The PDK used here is IHP SG13G2 with a modified .lib file: the timing, capacitance and power values were changed, while the .lef, .gds and wire RC files are unchanged. All results below are for the modified .lib, and differ from what the original PDK gives.

`src/rtl/flag_update_ctrl_pkg.sv`:
```
// Shared definitions for the P flag update controller: bit indices, op codes,
// writable mask, flag write payload and the entry-sequence state type.
package flag_update_ctrl_pkg;

   localparam int unsigned FLAG_W = 8;

   localparam int unsigned BIT_C = 0;
   localparam int unsigned BIT_Z = 1;
   localparam int unsigned BIT_I = 2;
   localparam int unsigned BIT_D = 3;
   localparam int unsigned BIT_B = 4;
   localparam int unsigned BIT_U = 5;
   localparam int unsigned BIT_V = 6;
   localparam int unsigned BIT_N = 7;

   localparam logic [FLAG_W-1:0] MASK_C = FLAG_W'(1) << BIT_C;
   localparam logic [FLAG_W-1:0] MASK_I = FLAG_W'(1) << BIT_I;
   localparam logic [FLAG_W-1:0] MASK_D = FLAG_W'(1) << BIT_D;
   localparam logic [FLAG_W-1:0] MASK_B = FLAG_W'(1) << BIT_B;
   localparam logic [FLAG_W-1:0] MASK_U = FLAG_W'(1) << BIT_U;
   localparam logic [FLAG_W-1:0] MASK_V = FLAG_W'(1) << BIT_V;

   // B and U are not physical flag bits, so they are never write-enabled
   localparam logic [FLAG_W-1:0] WRITABLE_MASK = 8'hCF;

   localparam logic [2:0] OP_CLC  = 3'd0;
   localparam logic [2:0] OP_SEC  = 3'd1;
   localparam logic [2:0] OP_CLI  = 3'd2;
   localparam logic [2:0] OP_SEI  = 3'd3;
   localparam logic [2:0] OP_CLD  = 3'd4;
   localparam logic [2:0] OP_SED  = 3'd5;
   localparam logic [2:0] OP_CLV  = 3'd6;
   localparam logic [2:0] OP_NONE = 3'd7;

   typedef struct packed {
      logic [FLAG_W-1:0] ena;
      logic [FLAG_W-1:0] d;
   } flag_wr_t;

   typedef enum logic [1:0] {
      ST_IDLE = 2'd0,
      ST_PUSH = 2'd1,
      ST_SETI = 2'd2,
      ST_DONE = 2'd3
   } state_t;

   function automatic flag_wr_t op_write(input logic [2:0] code);
      flag_wr_t w;
      w = '0;
      case (code)
         OP_CLC: w.ena = MASK_C;
         OP_SEC: begin w.ena = MASK_C; w.d = MASK_C; end
         OP_CLI: w.ena = MASK_I;
         OP_SEI: begin w.ena = MASK_I; w.d = MASK_I; end
         OP_CLD: w.ena = MASK_D;
         OP_SED: begin w.ena = MASK_D; w.d = MASK_D; end
         OP_CLV: w.ena = MASK_V;
         default: w = '0;
      endcase
      return w;
   endfunction

endpackage

```
`src/rtl/flag_update_ctrl_skid.sv`:
```
// One-deep holding register for an ALU flag update that lost arbitration.
module flag_skid_buffer
   import flag_update_ctrl_pkg::*;
(
   input  logic              clk,
   input  logic              reset,
   input  logic              load,
   input  logic              drain,
   input  logic [FLAG_W-1:0] mask_in,
   input  logic [FLAG_W-1:0] flags_in,
   output logic              full,
   output logic [FLAG_W-1:0] mask,
   output logic [FLAG_W-1:0] flags
);

   always_ff @(posedge clk) begin
      if (!reset) begin
         full  <= 1'b0;
         mask  <= '0;
         flags <= '0;
      end else if (load) begin
         full  <= 1'b1;
         mask  <= mask_in;
         flags <= flags_in;
      end else if (drain) begin
         full  <= 1'b0;
      end
   end

endmodule

```
`src/rtl/flag_update_ctrl.sv`:
```
// P flag register write sequencer: pull/op/ALU arbitration plus interrupt/BRK entry.
// Build option: CMOS_DCLEAR_EN makes the entry sequence also clear D (65C02).
module flag_update_ctrl
   import flag_update_ctrl_pkg::*;
#(
   parameter int unsigned PUSH_TIMEOUT = 16,
   parameter bit          ENTRY_SET_I  = 1'b1
) (
   input  logic       clk,
   input  logic       reset,
   input  logic [7:0] p_q,
   input  logic       alu_valid,
   input  logic [7:0] alu_mask,
   input  logic [7:0] alu_flags,
   input  logic       op_valid,
   input  logic [2:0] op_code,
   input  logic       pull_valid,
   input  logic [7:0] pull_data,
   input  logic       int_req,
   input  logic       brk_req,
   input  logic       push_ack,
   output logic [7:0] flag_ena,
   output logic [7:0] flag_d,
   output logic       push_valid,
   output logic [7:0] push_data,
   output logic       alu_stall,
   output logic       busy,
   output logic       int_done,
   output logic       push_err
);

   localparam int unsigned CNT_W = 8;

`ifdef CMOS_DCLEAR_EN
   localparam logic [FLAG_W-1:0] SETI_ENA = MASK_I | MASK_D;
`else
   localparam logic [FLAG_W-1:0] SETI_ENA = MASK_I;
`endif

   state_t            state, state_nx;
   logic [CNT_W-1:0]  cnt, cnt_nx;
   flag_wr_t          wr_nx;
   logic              push_valid_nx, int_done_nx, push_err_nx;
   logic [FLAG_W-1:0] push_data_nx;
   logic              entry_req, op_req, alu_win;
   logic              skid_full, skid_load, skid_drain;
   logic [FLAG_W-1:0] skid_mask, skid_flags;

   assign entry_req = int_req | brk_req;
   // op_code NONE is not a request: it neither writes nor blocks the skid
   assign op_req    = op_valid && (op_code != OP_NONE);
   assign alu_stall = skid_full;

   flag_skid_buffer u_skid (
      .clk      (clk),
      .reset    (reset),
      .load     (skid_load),
      .drain    (skid_drain),
      .mask_in  (alu_mask),
      .flags_in (alu_flags),
      .full     (skid_full),
      .mask     (skid_mask),
      .flags    (skid_flags)
   );

   always_ff @(posedge clk) begin
      if (!reset) begin
         state <= ST_IDLE;
         cnt   <= '0;
      end else begin
         state <= state_nx;
         cnt   <= cnt_nx;
      end
   end

   // Arbitration and entry sequencing; outputs describe the cycle being entered
   always_comb begin
      state_nx      = state;
      cnt_nx        = cnt;
      wr_nx         = '0;
      push_valid_nx = push_valid;
      push_data_nx  = push_data;
      int_done_nx   = 1'b0;
      push_err_nx   = 1'b0;
      alu_win       = 1'b0;
      skid_drain    = 1'b0;

      case (state)
         ST_IDLE: begin
            if (entry_req) begin
               state_nx      = ST_PUSH;
               cnt_nx        = '0;
               push_valid_nx = 1'b1;
               push_data_nx  = ((p_q | MASK_U) & ~MASK_B) | (brk_req ? MASK_B : '0);
            end else if (pull_valid) begin
               wr_nx = '{ena: WRITABLE_MASK, d: pull_data};
            end else if (op_req) begin
               wr_nx = op_write(op_code);
            end else if (skid_full) begin
               wr_nx      = '{ena: skid_mask & WRITABLE_MASK, d: skid_flags};
               skid_drain = 1'b1;
            end else if (alu_valid) begin
               wr_nx   = '{ena: alu_mask & WRITABLE_MASK, d: alu_flags};
               alu_win = 1'b1;
            end
         end
         ST_PUSH: begin
            if (push_ack || (cnt == CNT_W'(PUSH_TIMEOUT - 1))) begin
               push_err_nx   = !push_ack;
               push_valid_nx = 1'b0;
               push_data_nx  = '0;
               if (ENTRY_SET_I) begin
                  state_nx = ST_SETI;
                  wr_nx    = '{ena: SETI_ENA, d: MASK_I};
               end else begin
                  state_nx    = ST_DONE;
                  int_done_nx = 1'b1;
               end
            end else begin
               cnt_nx = cnt + CNT_W'(1);
            end
         end
         ST_SETI: begin
            state_nx    = ST_DONE;
            int_done_nx = 1'b1;
         end
         ST_DONE: begin
            state_nx = ST_IDLE;
         end
         default: state_nx = ST_IDLE;
      endcase

      skid_load = alu_valid && !skid_full && !alu_win;
   end

   always_ff @(posedge clk) begin
      if (!reset) begin
         flag_ena   <= '0;
         flag_d     <= '0;
         push_valid <= 1'b0;
         push_data  <= '0;
         busy       <= 1'b0;
         int_done   <= 1'b0;
         push_err   <= 1'b0;
      end else begin
         flag_ena   <= wr_nx.ena;
         flag_d     <= wr_nx.d;
         push_valid <= push_valid_nx;
         push_data  <= push_data_nx;
         busy       <= (state_nx != ST_IDLE);
         int_done   <= int_done_nx;
         push_err   <= push_err_nx;
      end
   end

endmodule

```
`config.mk`:
```
export PLATFORM = ihp-sg13g2
export DESIGN_NAME = flag_update_ctrl
export DESIGN_NICKNAME = d
export VERILOG_FILES = /design/src/rtl/flag_update_ctrl_pkg.sv /design/src/rtl/flag_update_ctrl_skid.sv /design/src/rtl/flag_update_ctrl.sv
export SDC_FILE = /design/constraint.sdc
export NUM_CORES = 1
export LEC_CHECK = 0
export ABC_AREA = 1
export BUFFER_PORTS_ARGS = -buffer_cell sg13g2_buf_2
export CORE_UTILIZATION = 48
export DETAILED_ROUTE_END_ITERATION = 10
export GPL_ROUTABILITY_DRIVEN = 0
export GPL_TIMING_DRIVEN = 1
export LIB_FILES = /design/modified/sg13g2_stdcell_typ_1p20V_25C.lib
export PLACE_DENSITY_LB_ADDON = 0.15
export SLEW_MARGIN = 20
export SYNTH_ARGS = -nofsm -noshare
export SYNTH_HDL_FRONTEND = slang
export SYNTH_SLANG_ARGS = --single-unit
```
`constraint.sdc`:
```
create_clock -name clk -period 1.45 [get_ports clk]
set_input_delay 0.3625 -clock clk [delete_from_list [all_inputs] [get_ports clk]]
set_output_delay 0.3625 -clock clk [all_outputs]
set_load 0.005 [all_outputs]
```
`ihp-sg13g2_excerpts/config.mk`:
```
# Some lines of ihp-sg13g2/config.mk
# The design's config.mk overrides what is set with ?=.
export DONT_USE_CELLS += \
sg13g2_lgcp_1 \
sg13g2_sighold \
sg13g2_slgcp_1 \
sg13g2_dfrbp_2
export CORE_MARGIN ?= 17.5
export PLACE_DENSITY ?= 0.65
export MIN_ROUTING_LAYER    ?= Metal2
export MAX_ROUTING_LAYER    ?= Metal5
```
`ihp-sg13g2_excerpts/tech.lef`:
```
# Some lines of ihp-sg13g2/lef/sg13g2_tech.lef
LAYER Metal1
  TYPE ROUTING ;
  DIRECTION HORIZONTAL ;
  PITCH 0.42 ;
  WIDTH 0.16 ;
END Metal1
LAYER Metal2
  TYPE ROUTING ;
  DIRECTION VERTICAL ;
  PITCH 0.48 ;
  WIDTH 0.20 ;
END Metal2
LAYER Metal3
  TYPE ROUTING ;
  DIRECTION HORIZONTAL ;
  PITCH 0.42 ;
  WIDTH 0.20 ;
END Metal3
LAYER Metal4
  TYPE ROUTING ;
  DIRECTION VERTICAL ;
  PITCH 0.48 ;
  WIDTH 0.20 ;
END Metal4
LAYER Metal5
  TYPE ROUTING ;
  DIRECTION HORIZONTAL ;
  PITCH 0.42 ;
  WIDTH 0.20 ;
END Metal5
# Some lines of ihp-sg13g2/lef/sg13g2_stdcell.lef
SITE CoreSite
  CLASS CORE ;
  SIZE 0.48 BY 3.78 ;
END CoreSite
```
`ihp-sg13g2_excerpts/setRC.tcl`:
```
# Some lines of ihp-sg13g2/setRC.tcl
# kohm/um and pF/um, for estimates until the routed wires are extracted.
set_layer_rc -layer Metal2 -resistance 2.53519E-03 -capacitance 1.69121E-04
set_layer_rc -layer Metal3 -resistance 1.54329E-03 -capacitance 1.82832E-04
set_layer_rc -layer Metal4 -resistance 6.31424E-04 -capacitance 1.66454E-04
set_layer_rc -layer Metal5 -resistance 6.84051E-04 -capacitance 8.57431E-05
set_wire_rc -signal -resistance 2.07259E-03 -capacitance 1.73072E-04
set_wire_rc -clock -resistance 2.48603E-03 -capacitance 1.44812E-04
```
`ihp-sg13g2_excerpts/modified/cells.lib`:
```
/* Modified .lib (not the original IHP SG13G2 values) */
/* Excerpt of the modified library that the flow read. It holds, for a selection of cell families,
   the type with the most instances after synthesis of run 1. It also covers part of the worst setup
   path after layout of run 1. Delay tables are given for some arcs of that path, cut to the rows
   and columns near its slews and loads. The other tables are samples, cut to their first index
   points. Other cells, attributes and tables are omitted. */
/* /design/modified/sg13g2_stdcell_typ_1p20V_25C.lib (modified) */
library (sg13g2_stdcell_typ_1p20V_25C) {
  delay_model : table_lookup;
  capacitive_load_unit (1,pf);
  leakage_power_unit : "1pW";
  time_unit : "1ns";
  voltage_unit : "1V";
  nom_voltage : 1.2;
  power_lut_template (POWER_7x7ds1) {
    variable_1 : input_transition_time;
    variable_2 : total_output_net_capacitance;
  }
  lu_table_template (TIMING_DELAY_7x7ds1) {
    variable_1 : input_net_transition;
    variable_2 : total_output_net_capacitance;
  }
  power_lut_template (passive_POWER_7x1ds1) {
    variable_1 : input_transition_time;
  }
  cell (sg13g2_a21oi_1) {
    area : 9.072;
    cell_leakage_power : 137.372;
    pin (Y) {
      direction : "output";
      function : "!((A1*A2)+B1)";
      timing () {
        related_pin : "A2";
        timing_sense : negative_unate;
        timing_type : combinational;
        cell_fall (TIMING_DELAY_7x7ds1) {
          index_1 ("0.0186, 0.0966, 0.174");
          index_2 ("0.001, 0.0234");
          values ( \
            "0.0406656, 0.128566", \
            "0.0674484, 0.163292", \
            "0.085054, 0.193368" \
          );
        }
      }
      internal_power () {
        related_pin : "B1";
        rise_power (POWER_7x7ds1) {
          index_1 ("0.0186, 0.0966, 0.174");
          index_2 ("0.001, 0.0234, 0.039");
          values ( \
            "0.00156539, 0.00187772, 0.00184891", \
            "0.0015239, 0.00170401, 0.00173753", \
            "0.0016314, 0.00165057, 0.00169211" \
          );
        }
      }
    }
    pin (A1) {
      direction : "input";
      capacitance : 0.00373726;
      rise_capacitance : 0.00370254;
      fall_capacitance : 0.00377198;
    }
    pin (A2) {
      direction : "input";
      capacitance : 0.00378137;
      rise_capacitance : 0.00383882;
      fall_capacitance : 0.00372392;
    }
    pin (B1) {
      direction : "input";
      capacitance : 0.00356908;
      rise_capacitance : 0.00365651;
      fall_capacitance : 0.00348166;
    }
  }
  cell (sg13g2_and2_1) {
    area : 9.072;
    cell_leakage_power : 130.73;
    pin (X) {
      direction : "output";
      function : "(A*B)";
      timing () {
        related_pin : "A";
        timing_sense : positive_unate;
        timing_type : combinational;
        cell_rise (TIMING_DELAY_7x7ds1) {
          index_1 ("0.0186, 0.0966");
          index_2 ("0.001, 0.0234, 0.039");
          values ( \
            "0.0609937, 0.124275, 0.164482", \
            "0.0906082, 0.154785, 0.194922" \
          );
        }
      }
    }
    pin (A) {
      direction : "input";
      capacitance : 0.00279682;
      rise_capacitance : 0.00279881;
      fall_capacitance : 0.00279481;
    }
    pin (B) {
      direction : "input";
      capacitance : 0.00278973;
      rise_capacitance : 0.00284845;
      fall_capacitance : 0.00273101;
    }
  }
  cell (sg13g2_buf_1) {
    area : 7.2576;
    cell_leakage_power : 80.5314;
    pin (X) {
      direction : "output";
      function : "A";
      timing () {
        related_pin : "A";
        timing_sense : positive_unate;
        timing_type : combinational;
        cell_fall (TIMING_DELAY_7x7ds1) {
          index_1 ("0.0186, 0.0966, 0.174");
          index_2 ("0.001, 0.0234, 0.039");
          values ( \
            "0.0569142, 0.116522, 0.154196", \
            "0.0923198, 0.153507, 0.191252", \
            "0.113855, 0.176541, 0.214404" \
          );
        }
      }
    }
    pin (A) {
      direction : "input";
      capacitance : 0.00228602;
      rise_capacitance : 0.00231566;
      fall_capacitance : 0.00225639;
    }
  }
  cell (sg13g2_dfrbpq_1) {
    area : 48.9888;
    cell_leakage_power : 520.726;
    pin (Q) {
      direction : "output";
      function : "IQ";
      timing () {
        related_pin : "CLK";
        timing_sense : non_unate;
        timing_type : rising_edge;
        cell_rise (TIMING_DELAY_7x7ds1) {
          index_1 ("0.0186, 0.0966");
          index_2 ("0.001, 0.0234");
          values ( \
            "0.176633, 0.250358", \
            "0.219088, 0.293463" \
          );
        }
      }
    }
    pin (CLK) {
      direction : "input";
      capacitance : 0.00268659;
      rise_capacitance : 0.00288027;
      fall_capacitance : 0.00246063;
      internal_power () {
        rise_power (passive_POWER_7x1ds1) {
          index_1 ("0.0186, 0.0966");
          values ( \
            "0.00718042, 0.00692933" \
          );
        }
      }
    }
    pin (D) {
      direction : "input";
      capacitance : 0.00137703;
      rise_capacitance : 0.00136724;
      fall_capacitance : 0.00138683;
    }
    pin (RESET_B) {
      direction : "input";
      capacitance : 0.00493406;
      rise_capacitance : 0.00494369;
      fall_capacitance : 0.00492603;
    }
    ff (IQ,IQN) {
      clear : "RESET_B'";
      clocked_on : "CLK";
      next_state : "D";
    }
  }
  cell (sg13g2_inv_1) {
    area : 5.4432;
    cell_leakage_power : 59.223;
    pin (Y) {
      direction : "output";
      function : "!(A)";
      timing () {
        related_pin : "A";
        timing_sense : negative_unate;
        timing_type : combinational;
        cell_rise (TIMING_DELAY_7x7ds1) {
          index_1 ("0.0186, 0.0966");
          index_2 ("0.001, 0.0234");
          values ( \
            "0.0257059, 0.106121", \
            "0.0497917, 0.159224" \
          );
        }
      }
    }
    pin (A) {
      direction : "input";
      capacitance : 0.00364166;
      rise_capacitance : 0.00370738;
      fall_capacitance : 0.00357595;
    }
  }
  cell (sg13g2_nand2_1) {
    area : 7.2576;
    cell_leakage_power : 73.9335;
    pin (Y) {
      direction : "output";
      function : "!(A*B)";
      timing () {
        related_pin : "A";
        timing_sense : negative_unate;
        timing_type : combinational;
        cell_fall (TIMING_DELAY_7x7ds1) {
          index_1 ("0.0186, 0.0966, 0.174, 0.3294, 0.6408");
          index_2 ("0.001, 0.0234");
          values ( \
            "0.0379881, 0.156419", \
            "0.0666933, 0.208655", \
            "0.0828736, 0.253509", \
            "0.105001, 0.324015", \
            "0.13638, 0.428053" \
          );
        }
      }
    }
    pin (A) {
      direction : "input";
      capacitance : 0.00378057;
      rise_capacitance : 0.00383521;
      fall_capacitance : 0.00372593;
    }
    pin (B) {
      direction : "input";
      capacitance : 0.00390134;
      rise_capacitance : 0.0040558;
      fall_capacitance : 0.00374686;
    }
  }
  cell (sg13g2_nor2_1) {
    area : 7.2576;
    cell_leakage_power : 94.5328;
    pin (Y) {
      direction : "output";
      function : "!(A+B)";
      internal_power () {
        related_pin : "B";
        rise_power (POWER_7x7ds1) {
          index_1 ("0.0186, 0.0966, 0.174");
          index_2 ("0.001, 0.0234, 0.039");
          values ( \
            "0.00199674, 0.00237021, 0.00237245", \
            "0.00192217, 0.00214379, 0.00217554", \
            "0.00205991, 0.00212402, 0.00214104" \
          );
        }
      }
    }
    pin (A) {
      direction : "input";
      capacitance : 0.00361841;
      rise_capacitance : 0.00358449;
      fall_capacitance : 0.00365232;
    }
    pin (B) {
      direction : "input";
      capacitance : 0.00347368;
      rise_capacitance : 0.0035614;
      fall_capacitance : 0.00338595;
    }
  }
  cell (sg13g2_nor2b_1) {
    area : 9.072;
    pin (Y) {
      direction : "output";
      function : "!(A+!B_N)";
      timing () {
        related_pin : "A";
        timing_sense : negative_unate;
        timing_type : combinational;
        cell_rise (TIMING_DELAY_7x7ds1) {
          index_1 ("0.0186, 0.0966, 0.174");
          index_2 ("0.001, 0.0234, 0.039");
          values ( \
            "0.0332027, 0.158003, 0.242761", \
            "0.0547589, 0.191158, 0.276024", \
            "0.0663793, 0.222594, 0.308798" \
          );
        }
      }
    }
    pin (A) {
      direction : "input";
      capacitance : 0.00347894;
      rise_capacitance : 0.00356688;
      fall_capacitance : 0.003391;
    }
    pin (B_N) {
      direction : "input";
      capacitance : 0.00269646;
      rise_capacitance : 0.00273239;
      fall_capacitance : 0.00266053;
    }
  }
  cell (sg13g2_nor3_1) {
    area : 9.072;
    pin (Y) {
      direction : "output";
      function : "!(A+B+C)";
      timing () {
        related_pin : "B";
        timing_sense : negative_unate;
        timing_type : combinational;
        cell_rise (TIMING_DELAY_7x7ds1) {
          index_1 ("0.0186, 0.0966, 0.174");
          index_2 ("0.001, 0.0234");
          values ( \
            "0.0670491, 0.253955", \
            "0.0906939, 0.28096", \
            "0.105678, 0.305625" \
          );
        }
      }
    }
    pin (A) {
      direction : "input";
      capacitance : 0.00358307;
      rise_capacitance : 0.00353445;
      fall_capacitance : 0.00363167;
    }
    pin (B) {
      direction : "input";
      capacitance : 0.00359649;
      rise_capacitance : 0.00358505;
      fall_capacitance : 0.00360794;
    }
    pin (C) {
      direction : "input";
      capacitance : 0.00344952;
      rise_capacitance : 0.00354165;
      fall_capacitance : 0.00335739;
    }
  }
  cell (sg13g2_nor4_1) {
    area : 10.8864;
    pin (Y) {
      direction : "output";
      function : "!(A+B+C+D)";
      timing () {
        related_pin : "D";
        timing_sense : negative_unate;
        timing_type : combinational;
        cell_rise (TIMING_DELAY_7x7ds1) {
          index_1 ("0.0186, 0.0966");
          index_2 ("0.001, 0.0234, 0.039");
          values ( \
            "0.0670055, 0.320243, 0.492646", \
            "0.089996, 0.34419, 0.5174" \
          );
        }
      }
    }
    pin (A) {
      direction : "input";
      capacitance : 0.00355423;
      rise_capacitance : 0.00351336;
      fall_capacitance : 0.0035951;
    }
    pin (B) {
      direction : "input";
      capacitance : 0.00357357;
      rise_capacitance : 0.00356271;
      fall_capacitance : 0.00358442;
    }
    pin (C) {
      direction : "input";
      capacitance : 0.00353707;
      rise_capacitance : 0.00355354;
      fall_capacitance : 0.00352059;
    }
    pin (D) {
      direction : "input";
      capacitance : 0.00337078;
      rise_capacitance : 0.00348011;
      fall_capacitance : 0.00326147;
    }
  }
  cell (sg13g2_tiehi) {
    area : 7.2576;
    cell_leakage_power : 52.2595;
    pin (L_HI) {
      direction : "output";
      function : "1";
    }
  }
}
```
Results with the modified .lib:
* The excerpt's cells in the synthesized netlist of run 1
** Cells by type
- nor2_1 :: number 51, total area 370.1 um^2
- dfrbpq_1 :: number 50, total area 2449.4 um^2
- inv_1 :: number 38, total area 206.8 um^2
- a21oi_1 :: number 36, total area 326.6 um^2
- nor3_1 :: number 19, total area 172.4 um^2
- nand2_1 :: number 16, total area 116.1 um^2
- and2_1 :: number 12, total area 108.9 um^2
- nor2b_1 :: number 11, total area 99.8 um^2
- buf_1 :: number 10, total area 72.6 um^2
- nor4_1 :: number 2, total area 21.8 um^2
- tiehi :: number 1, total area 7.3 um^2
- types not in the excerpt (12) :: number 52, total area 639.9 um^2
- all cells :: number 298, total area 4591.6 um^2

* Worst setup path after layout of run 1, arc by arc
With extracted wires. A load is pins plus wire; the timer also models wire resistance, so a delay can differ from the table's value at that load.
** Launch
- Path kind :: reg-to-reg
- Launch clock arrival :: 0.2532 ns
** Arc by arc
- dfrbpq_1 :: arc CLK->Q, edge in and out rise->rise, input wire delay 0.0000 ns, input transition 0.0551 ns, output load 0.0122 pF, cell delay 0.2334 ns
- nand2_1 :: arc A->Y, edge in and out rise->fall, input wire delay 0.0002 ns, input transition 0.0661 ns, output load 0.0083 pF, cell delay 0.0988 ns
- buf_1 :: arc A->X, edge in and out fall->fall, input wire delay 0.0001 ns, input transition 0.0810 ns, output load 0.0112 pF, cell delay 0.1130 ns
- nor4_1 :: arc D->Y, edge in and out fall->rise, input wire delay 0.0001 ns, input transition 0.0482 ns, output load 0.0140 pF, cell delay 0.2223 ns
- nand2_1 :: arc A->Y, edge in and out rise->fall, input wire delay 0.0002 ns, input transition 0.2651 ns, output load 0.0086 pF, cell delay 0.1635 ns
- nor2b_1 :: arc A->Y, edge in and out fall->rise, input wire delay 0.0001 ns, input transition 0.1239 ns, output load 0.0090 pF, cell delay 0.1102 ns
- a21oi_1 :: arc A2->Y, edge in and out rise->fall, input wire delay 0.0001 ns, input transition 0.0982 ns, output load 0.0045 pF, cell delay 0.0829 ns
- nor3_1 :: arc B->Y, edge in and out fall->rise, input wire delay 0.0000 ns, input transition 0.0496 ns, output load 0.0039 pF, cell delay 0.1008 ns
** End of the path
- Arrival time :: 1.3789 ns
- Data required time :: 1.5560 ns
- Setup slack :: 0.1771 ns

Results with the modified .lib:
==> impl_metrics.toml, run 1 <==
[cts]
cts_root_buffer = "buf_4"
clock_sink_count = 50
cts_tree = "built"
cts.repair.resized = 0
clock_latency_ps = 250
postCtsHoldBufs = 0
clock_path_buffers = 2
cts_buffers = 9
htreeDepth = 3
postCtsSetupBuffers = 0
clkTransAtPathRegs_ps = 60

[power_and_ir_drop]
p_leak_nw = 207
ir_worst_vdd_uv = 5180
power_density_nw_per_um2 = 360

[global_routing]
grt-ovfl-total = 0
track_usage_pct = 7.42
grt_max_degree = 9
grt_pass1_vias = 2402
grt_pass1_wl_mm = 14.5
antenna_found_initial = 0

[logic_synthesis]
syn_area_per_cell_um2 = 15.4
synthTopCellsByArea = "dfrbpq_1 53%, nor2_1 8.1%, a21oi_1 7.1%"
synth_commonest_cells = "51 x nor2_1, 50 x dfrbpq_1, 38 x inv_1"
ys.flop_type = "dfrbpq_1"
ys_seq_elements = 50
synth_area_leader_cell = "dfrbpq_1"
synth.distinct_cells = 23
yosys_warnings = 1
netlist_area_um2 = 4590
seq_area_frac_synth_pct = 53.3
synth_cells = 298
synth_top_area_share_pct = 53.3
yosysMostFrequentCell = "nor2_1"

[worst_hold_path]
worstHoldEndpoint = "push_err"
holdCritStartpoint = "push_ack"
hp-class = "input port to register"
hold-path-cell-count = 2

[placement]
dp_worst_setup_slack_ps = -14.8
dpl.hpwl_mm = 7.19
placement.io_buffers = 65
numPlacedInstances = 437

[setup_path]
cp-end-kind = "register"
r2r_slack_ps = 180
r2r_cells = 7
crit_type = "register to register"
r2r_start = "cnt[0]"
crit_chain = "nand2_1 -> buf_1 -> nor4_1 -> nand2_1 -> nor2b_1 -> a21oi_1 -> nor3_1"
crit_slowest_cell = "dfrbpq_1"
r2r-end = "cnt[7]"
crit_path_start_kind = "register"
crit_fanout = 3
cp_common_cell = "nand2_1"
worstPathRequired_ps = 1560
worst_path_largest_cell_delay_ps = 230
cp.arrival_ps = 1380

[cells_and_area]
n_fill_cell = 515
regArea_um2 = 2450
areaGrowthSynthToFinish_pct = 29.9
nNetsFinal = 491
final_util_pct = 64.8
num_antenna_cells = 0
fin_cells = 452
multi_input_area_um2 = 1780
drive_gt1_share_pct = 25.9

[sta]
fmax_mhz = 786
fin_skew_ps = 7.17
finalWorstSetupSlack_ps = 177
final.min_clock_period_ps = 1270
fin_crit_sh_pct = 87.8
drv_slew = 0
rsz0062_at_grt = "no"
setup_viol = 0
fanout_violations = 0
worst_pin_slew_ps = 267
maxSlewHeadroom_pct = 89.4
hold_violations = 0

[run]
max_cap_violations = 0

[drt]
drt-pass1-iter-count = 4
viasPerCell = 4.96
first_iter_violations = 138
wl_metal3_mm = 3.93
num_vias = 2241
route.metal4.wl_um = 291
wl_mm = 8.96
drtAntennaViolNets = 0
drc = 0
wl_per_cell_um = 19.8
metal2_length_mm = 4.73

[die]
dieHeight_um = 133
tap_cells = 0
die_x_um = 133
rows = 25
dieArea_um2 = 17600
ioPinCount = 72
design.core.area_um2 = 9210
initial_core_util_pct = 49.9

[outcome]
status = "complete, no violations"
kinds of logic after synthesis:
| kind of cell | share of synthesized area, % |
|---|---|
| buffers and inverters | 7.59 |
| flip-flops | 53.3 |
| AO/OA/AOI/OAI | 11.2 |
| AND/OR/NAND/NOR | 27.6 |
| other | 0.316 |
state kept, by name, indices dropped and copies added, names as in the netlist, 2 cells and up:
name,flops
state,2
u_skid.mask,6
push_data,8
flag_d,8
flag_ena,6
u_skid.flags,8
cnt,8
through the flow:
| stage | hold WS [ps] | cell area [um^2] | setup TNS (ps) | power, mW |
|---|---|---|---|---|
| detailed placement | 314 | 5780 | -31.7 | 1.64 |
| global placement | 306 | 5780 | -2.07 | 1.63 |
| floorplan | 294 | 4980 | -227 | 1.50 |
| CTS | 250 | 5960 | 0 | 2.18 |
| finish | 262 | 5960 | 0 | 2.15 |
| global route | 237 | 5960 | 0 | 2.28 |
metal layers:
metal | share of wire [%] | track usage (%) | vias up
Metal1 | - | - | 1252
Metal2 | 53 | 18.8 | 937
Metal3 | 44 | 11.7 | 50
Metal4 | 3.2 | 0.0801 | 2
Metal5 | 0.089 | 0 | -
area by class of cell:
class	count	share of cell area, %
multi-input combinational	193	29.9
tie	52	6.33
clock buffer	15	3.10
inverter	40	3.83
sequential	50	41.1
timing repair buffer	102	15.8
worst max-delay path: cells and delay by family, from the launching register on:
kind / cells / cell delay (ps)
AND/OR/NAND/NOR: 5 / 690
flip-flops: 1 / 230
buffers and inverters: 1 / 110
AO/OA/AOI/OAI: 1 / 80
report_power, final:
group	switching (mW)	total, mW	internal (mW)
clock	0.295	0.522	0.227
combinational	0.212	0.333	0.121
sequential	0.0264	1.29	1.27
total	0.533	2.15	1.62
how the worst max path moves through the flow:
stage,startpoint,to
finish,cnt[0],cnt[7]
global route,cnt[1],cnt[7]
CTS,cnt[0],push_data[5]
detailed placement,brk_req,cnt[3]
global placement,brk_req,push_data[5]
floorplan,brk_req,u_skid.flags[0]
placed cells by master, fill, tap and decap left out, drive strengths merged:
cell type,count
a21o,1
a21oi,36
a22oi,16
and2,12
buf,117
dfrbpq,50
inv,40
nand2,16
nand2b,2
nand3,3
nor2,63
nor2b,11
nor3,30
nor4,3
tiehi,50
tielo,2
(Power assumes the default switching activity.)
==> run 2, diff against run 1 <==
--- a/config.mk
+++ b/config.mk
@@ -8,6 +8,7 @@
 export ABC_AREA = 1
 export BUFFER_PORTS_ARGS = -buffer_cell sg13g2_buf_2
 export CORE_UTILIZATION = 48
+export CTS_BUF_LIST = sg13g2_buf_16
 export DETAILED_ROUTE_END_ITERATION = 10
 export GPL_ROUTABILITY_DRIVEN = 0
 export GPL_TIMING_DRIVEN = 1
Results with the modified .lib:
==> run 2 against run 1 <==
Effect of this change: sequential power is essentially flat; via count grew 0.40%; total power grew 27%; cell count is the same; clock-buffer cell count shrank 6; critical path type is now input port to register.
==> impl_metrics.toml, run 2 (synthesis gave the netlist of run 1 again) <==
[cells_and_area]
layout_commonest_cell = "buf_2"
n_fill_cell = 484
nNetsFinal = 491
final_util_pct = 67.5
mostFrequentLayoutCells = "70 x buf_2, 50 x nor2_1, 50 x dfrbpq_1, 50 x tiehi, 44 x inv_1"
drive_gt1_share_pct = 24.6
areaGrowthSynthToFinish_pct = 35.4
num_antenna_cells = 0

[die]
dieHeight_um = 133
design.core.area_um2 = 9210
die_x_um = 133
dieArea_um2 = 17600
rows = 25
initial_core_util_pct = 49.9
tap_cells = 0
ioPinCount = 72

[setup_path]
crit_slowest_cell = "buf_2"
cp_common_cell = "nor2_1"
crit_fanout = 6
path_buf_inv = 5
crit_path_start_kind = "input port"
crit_chain = "buf_2 -> nor4_2 -> buf_2 -> nor2_1 -> inv_1 -> nor2_1 -> nor2_1 -> inv_1 -> buf_1 -> nor3_1"
worst_path_largest_cell_delay_ps = 140
cp.arrival_ps = 1290
r2r_slack_ps = 190
r2r_start = "cnt[0]"
r2r-end = "cnt[7]"
crit_type = "input port to register"
worstPathRequired_ps = 1480
cp-end-kind = "register"
r2r_cells = 7
cp_top_family = "buffers and inverters"

[worst_hold_path]
holdCritStartpoint = "cnt[3]"
hp-class = "register to register"
worstHoldEndpoint = "cnt[3]"
hold-path-cell-count = 2

[sta]
setup_viol = 0
maxSlewHeadroom_pct = 89.4
hold_violations = 0
fin_skew_ps = 3.24
final.min_clock_period_ps = 1270
drv_slew = 0
fin_crit_sh_pct = 87.3
fanout_violations = 0
worst_pin_slew_ps = 267
finalWorstSetupSlack_ps = 185
rsz0062_at_grt = "no"
fmax_mhz = 790

[run]
max_cap_violations = 0

[drt]
drtAntennaViolNets = 0
wl_per_cell_um = 19.9
metal2_length_mm = 4.85
first_iter_violations = 124
viasPerCell = 4.98
num_vias = 2250
wl_metal3_mm = 3.96
route.metal4.wl_um = 183
drc = 0
wl_mm = 8.99
drt-pass1-iter-count = 4

[cts]
clock_path_buffers = 2
clkTransAtPathRegs_ps = 30
cts_root_buffer = "buf_16"
cts_buffers = 9
clock_sink_count = 50
htreeDepth = 3
cts_tree = "built"
clock_latency_ps = 180
postCtsHoldBufs = 0

[placement]
dp_worst_setup_slack_ps = -14.8
placement.io_buffers = 65
dpl.hpwl_mm = 7.19

[global_routing]
grt_max_degree = 9
antenna_found_initial = 0
grt-ovfl-total = 0
grt_pass1_vias = 2400
grt_pass1_wl_mm = 14.5
track_usage_pct = 7.40

[power_and_ir_drop]
power_density_nw_per_um2 = 437
p_leak_nw = 200
ir_worst_vdd_uv = 7480

[outcome]
status = "complete, no violations"
## run 2: area by class of cell
| cell class | count | area (um^2) | share of cell area (%) |
|---|---|---|---|
| inverter | 40 | 229 | 3.68 |
| multi-input combinational | 193 | 1780 | 28.7 |
| clock buffer | 9 | 408 | 6.56 |
| sequential | 50 | 2450 | 39.4 |
| timing repair buffer | 102 | 940 | 15.1 |
| tie | 52 | 377 | 6.07 |
| clock inverter | 6 | 32.7 | 0.525 |
## run 2: worst max path at each step
stage / start / to / slack [ps] / cells past startpoint
after floorplan: brk_req / u_skid.flags[0] / -20 / 7
after global placement: brk_req / push_data[5] / -2 / 10
after detailed placement: brk_req / cnt[3] / -10 / 10
after CTS: cnt[0] / push_data[5] / 80 / 8
after global routing: cnt[1] / cnt[7] / 40 / 7
final: brk_req / cnt[3] / 180 / 10
## run 2: metrics by stage
step,instances,hold slack (ps),cell area (um^2),power [mW],setup TNS (ps)
after CTS,452,323,6220,2.74,0
after detailed placement,437,314,5780,1.64,-31.7
after floorplan,348,294,4980,1.50,-227
final,452,321,6220,2.72,0
after global placement,437,306,5780,1.63,-2.07
after global routing,452,343,6220,2.85,0
## run 2: power by group
group / total, mW / internal, mW / switching (mW)
clock: 1.09 / 0.676 / 0.409
sequential: 1.30 / 1.27 / 0.0263
combinational: 0.334 / 0.121 / 0.212
total: 2.72 / 2.07 / 0.647
## run 2: worst register-to-register path, stage by stage, from the launching register on
cell and delay, ps:
dfrbpq_1 220, nand2_1 100, buf_1 110, nor4_1 220, nand2_1 160, nor2b_1 110, a21oi_1 80, nor3_1 100
## run 2: per-layer routing
layer   up-vias  share of wire (%)  global-route usage, %
Metal5        -                  0                      0
Metal4        0                2.0                  0.107
Metal3       37                 44                   11.5
Metal2      955                 54                   18.8
Metal1     1258                  -                      -
## run 2: what timing repair did
item	CTS	global route
setup buffers	0	0
setup endpoints to repair	0	2
resized for setup	0	1
==> run 3, diff against run 2 <==
--- a/config.mk
+++ b/config.mk
@@ -7,8 +7,8 @@
 export LEC_CHECK = 0
 export ABC_AREA = 1
 export BUFFER_PORTS_ARGS = -buffer_cell sg13g2_buf_2
-export CORE_UTILIZATION = 48
-export CTS_BUF_LIST = sg13g2_buf_16
+export CORE_UTILIZATION = 49
+export CTS_BUF_LIST = sg13g2_buf_8
 export DETAILED_ROUTE_END_ITERATION = 10
 export GPL_ROUTABILITY_DRIVEN = 0
 export GPL_TIMING_DRIVEN = 1
Results with the modified .lib:
==> run 3 against run 2 <==
Effect of this change: global-route usage grew 0.31 points; clock power down 36%; setup slack got worse by 21 ps; non-clock buffer count increased by 2; core utilization decreased by 1.5 points; routed wire length up 2.1%; clock skew up 0.74 ps; largest cell class unchanged; first-iteration DRC count down 3.2%; cell count is 0.44% higher; clock-buffer cell count unchanged; fmax shrank 1.6%.
==> impl_metrics.toml, run 3 (synthesis gave the netlist of run 1 again) <==
[cts]
clock_sink_count = 50
cts_tree = "built"
clock_latency_ps = 190
postCtsHoldBufs = 0
postCtsSetupBuffers = 0
cts.repair.resized = 0
clock_path_buffers = 2
clkTransAtPathRegs_ps = 30
cts_root_buffer = "buf_8"
cts_buffers = 9
htreeDepth = 3

[cells_and_area]
drive_gt1_share_pct = 24.2
design_area_um2 = 6020
final_util_pct = 66.0
num_antenna_cells = 0
nNetsFinal = 493
mostFrequentLayoutCells = "69 x buf_2, 50 x nor2_1, 50 x dfrbpq_1, 50 x tiehi, 44 x inv_1"
layout_commonest_cell = "buf_2"
areaGrowthSynthToFinish_pct = 31.1

[die]
dieArea_um2 = 17400
tap_cells = 0
dieHeight_um = 132
die_x_um = 132
initial_core_util_pct = 50.4
design.core.area_um2 = 9120
rows = 25
ioPinCount = 72

[drt]
drt-pass1-iter-count = 4
wl_per_cell_um = 20.2
num_vias = 2280
drtAntennaViolNets = 0
first_iter_violations = 120
wl_mm = 9.19
viasPerCell = 5.02
drc = 0

[power_and_ir_drop]
p_leak_nw = 202
ir_worst_vdd_uv = 6060
power_density_nw_per_um2 = 386

[setup_path]
cp_top_family = "simple AND/OR/NAND/NOR gates"
cp-end-kind = "register"
crit_slowest_cell = "nor3_2"
cp.arrival_ps = 1330
crit_path_start_kind = "input port"
crit_type = "input port to register"
crit_fanout = 5
path_buf_inv = 5
r2r_slack_ps = 170
worst_path_largest_cell_delay_ps = 170
worstPathRequired_ps = 1490
crit_chain = "buf_2 -> nor4_2 -> buf_2 -> inv_4 -> nor3_2 -> nor2_2 -> inv_4 -> buf_1 -> nor2_2 -> nor3_2"

[outcome]
status = "complete, no violations"

[sta]
drv_slew = 0
fin_tns_setup_ps = 0
final.min_clock_period_ps = 1290
rsz0062_at_grt = "no"
fanout_violations = 0
fmax_mhz = 777
worst_pin_slew_ps = 269
timing.hold.ws_ps = 319
fin_skew_ps = 3.98
setup_viol = 0
fin_crit_sh_pct = 88.7
maxSlewHeadroom_pct = 89.3
hold_violations = 0
finalWorstSetupSlack_ps = 163

[worst_hold_path]
hp-class = "register to register"

[placement]
place_area_um2 = 5770
dpl.hpwl_mm = 7.28
dp_worst_setup_slack_ps = -33.7
placement.io_buffers = 65

[global_routing]
grt_pass1_wl_mm = 15.2
grt_pass1_vias = 2473
grt_max_degree = 9
antenna_found_initial = 0
track_usage_pct = 7.71
grt-ovfl-total = 0

[run]
max_cap_violations = 0
==> run 3: changes by cell type in the layout (fill, tap and decap cells not counted), sizes merged <==
| cell | before | now |
|---|---|---|
| buf | 111 | 113 |
==> run 3: metrics by stage <==
step           cells  total power, mW
2_1_floorplan    348             1.50
3_3_place_gp     439             1.63
3_5_place_dp     439             1.64
4_1_cts          454             2.35
5_1_grt          454             2.45
6_report         454             2.32
==> run 3: worst min-delay path: stages (launching register included) <==
cell	delay, ps
dfrbpq_1	200
a21oi_1	50
nor3_1	30
==> run 3: final timing paths <==
check | endpoint | cells past startpoint | startpoint
setup / recovery | u_skid.flags[1] | 10 | brk_req
setup reg to reg | u_skid.flags[1] | 9 | state[0]
hold / removal | cnt[3] | 2 | cnt[3]
hold reg to reg | cnt[3] | 2 | cnt[3]
==> run 3: per-layer routing <==
| metal | part of all wire [%] | routed length, um | global-route usage [%] |
|---|---|---|---|
| Metal2 | 56 | 5130 | 20.3 |
| Metal3 | 43 | 3910 | 11.6 |
| Metal4 | 1.5 | 135 | 0 |
| Metal5 | 0.076 | 7 | 0 |
==> run 3: layout make-up <==
cell class	instances	area, um^2
Clock buffer	9	212
Clock inverter	6	32.7
Timing Repair Buffer	104	934
Inverter	40	229
Multi-Input combinational cell	193	1780
Fill cell	490	3100
Tie cell	52	377
Sequential cell	50	2450
==> run 3: power by group <==
group	internal, mW	switching [mW]	total (mW)
sequential	1.27	0.0261	1.30
clock	0.347	0.345	0.693
combinational	0.119	0.212	0.332
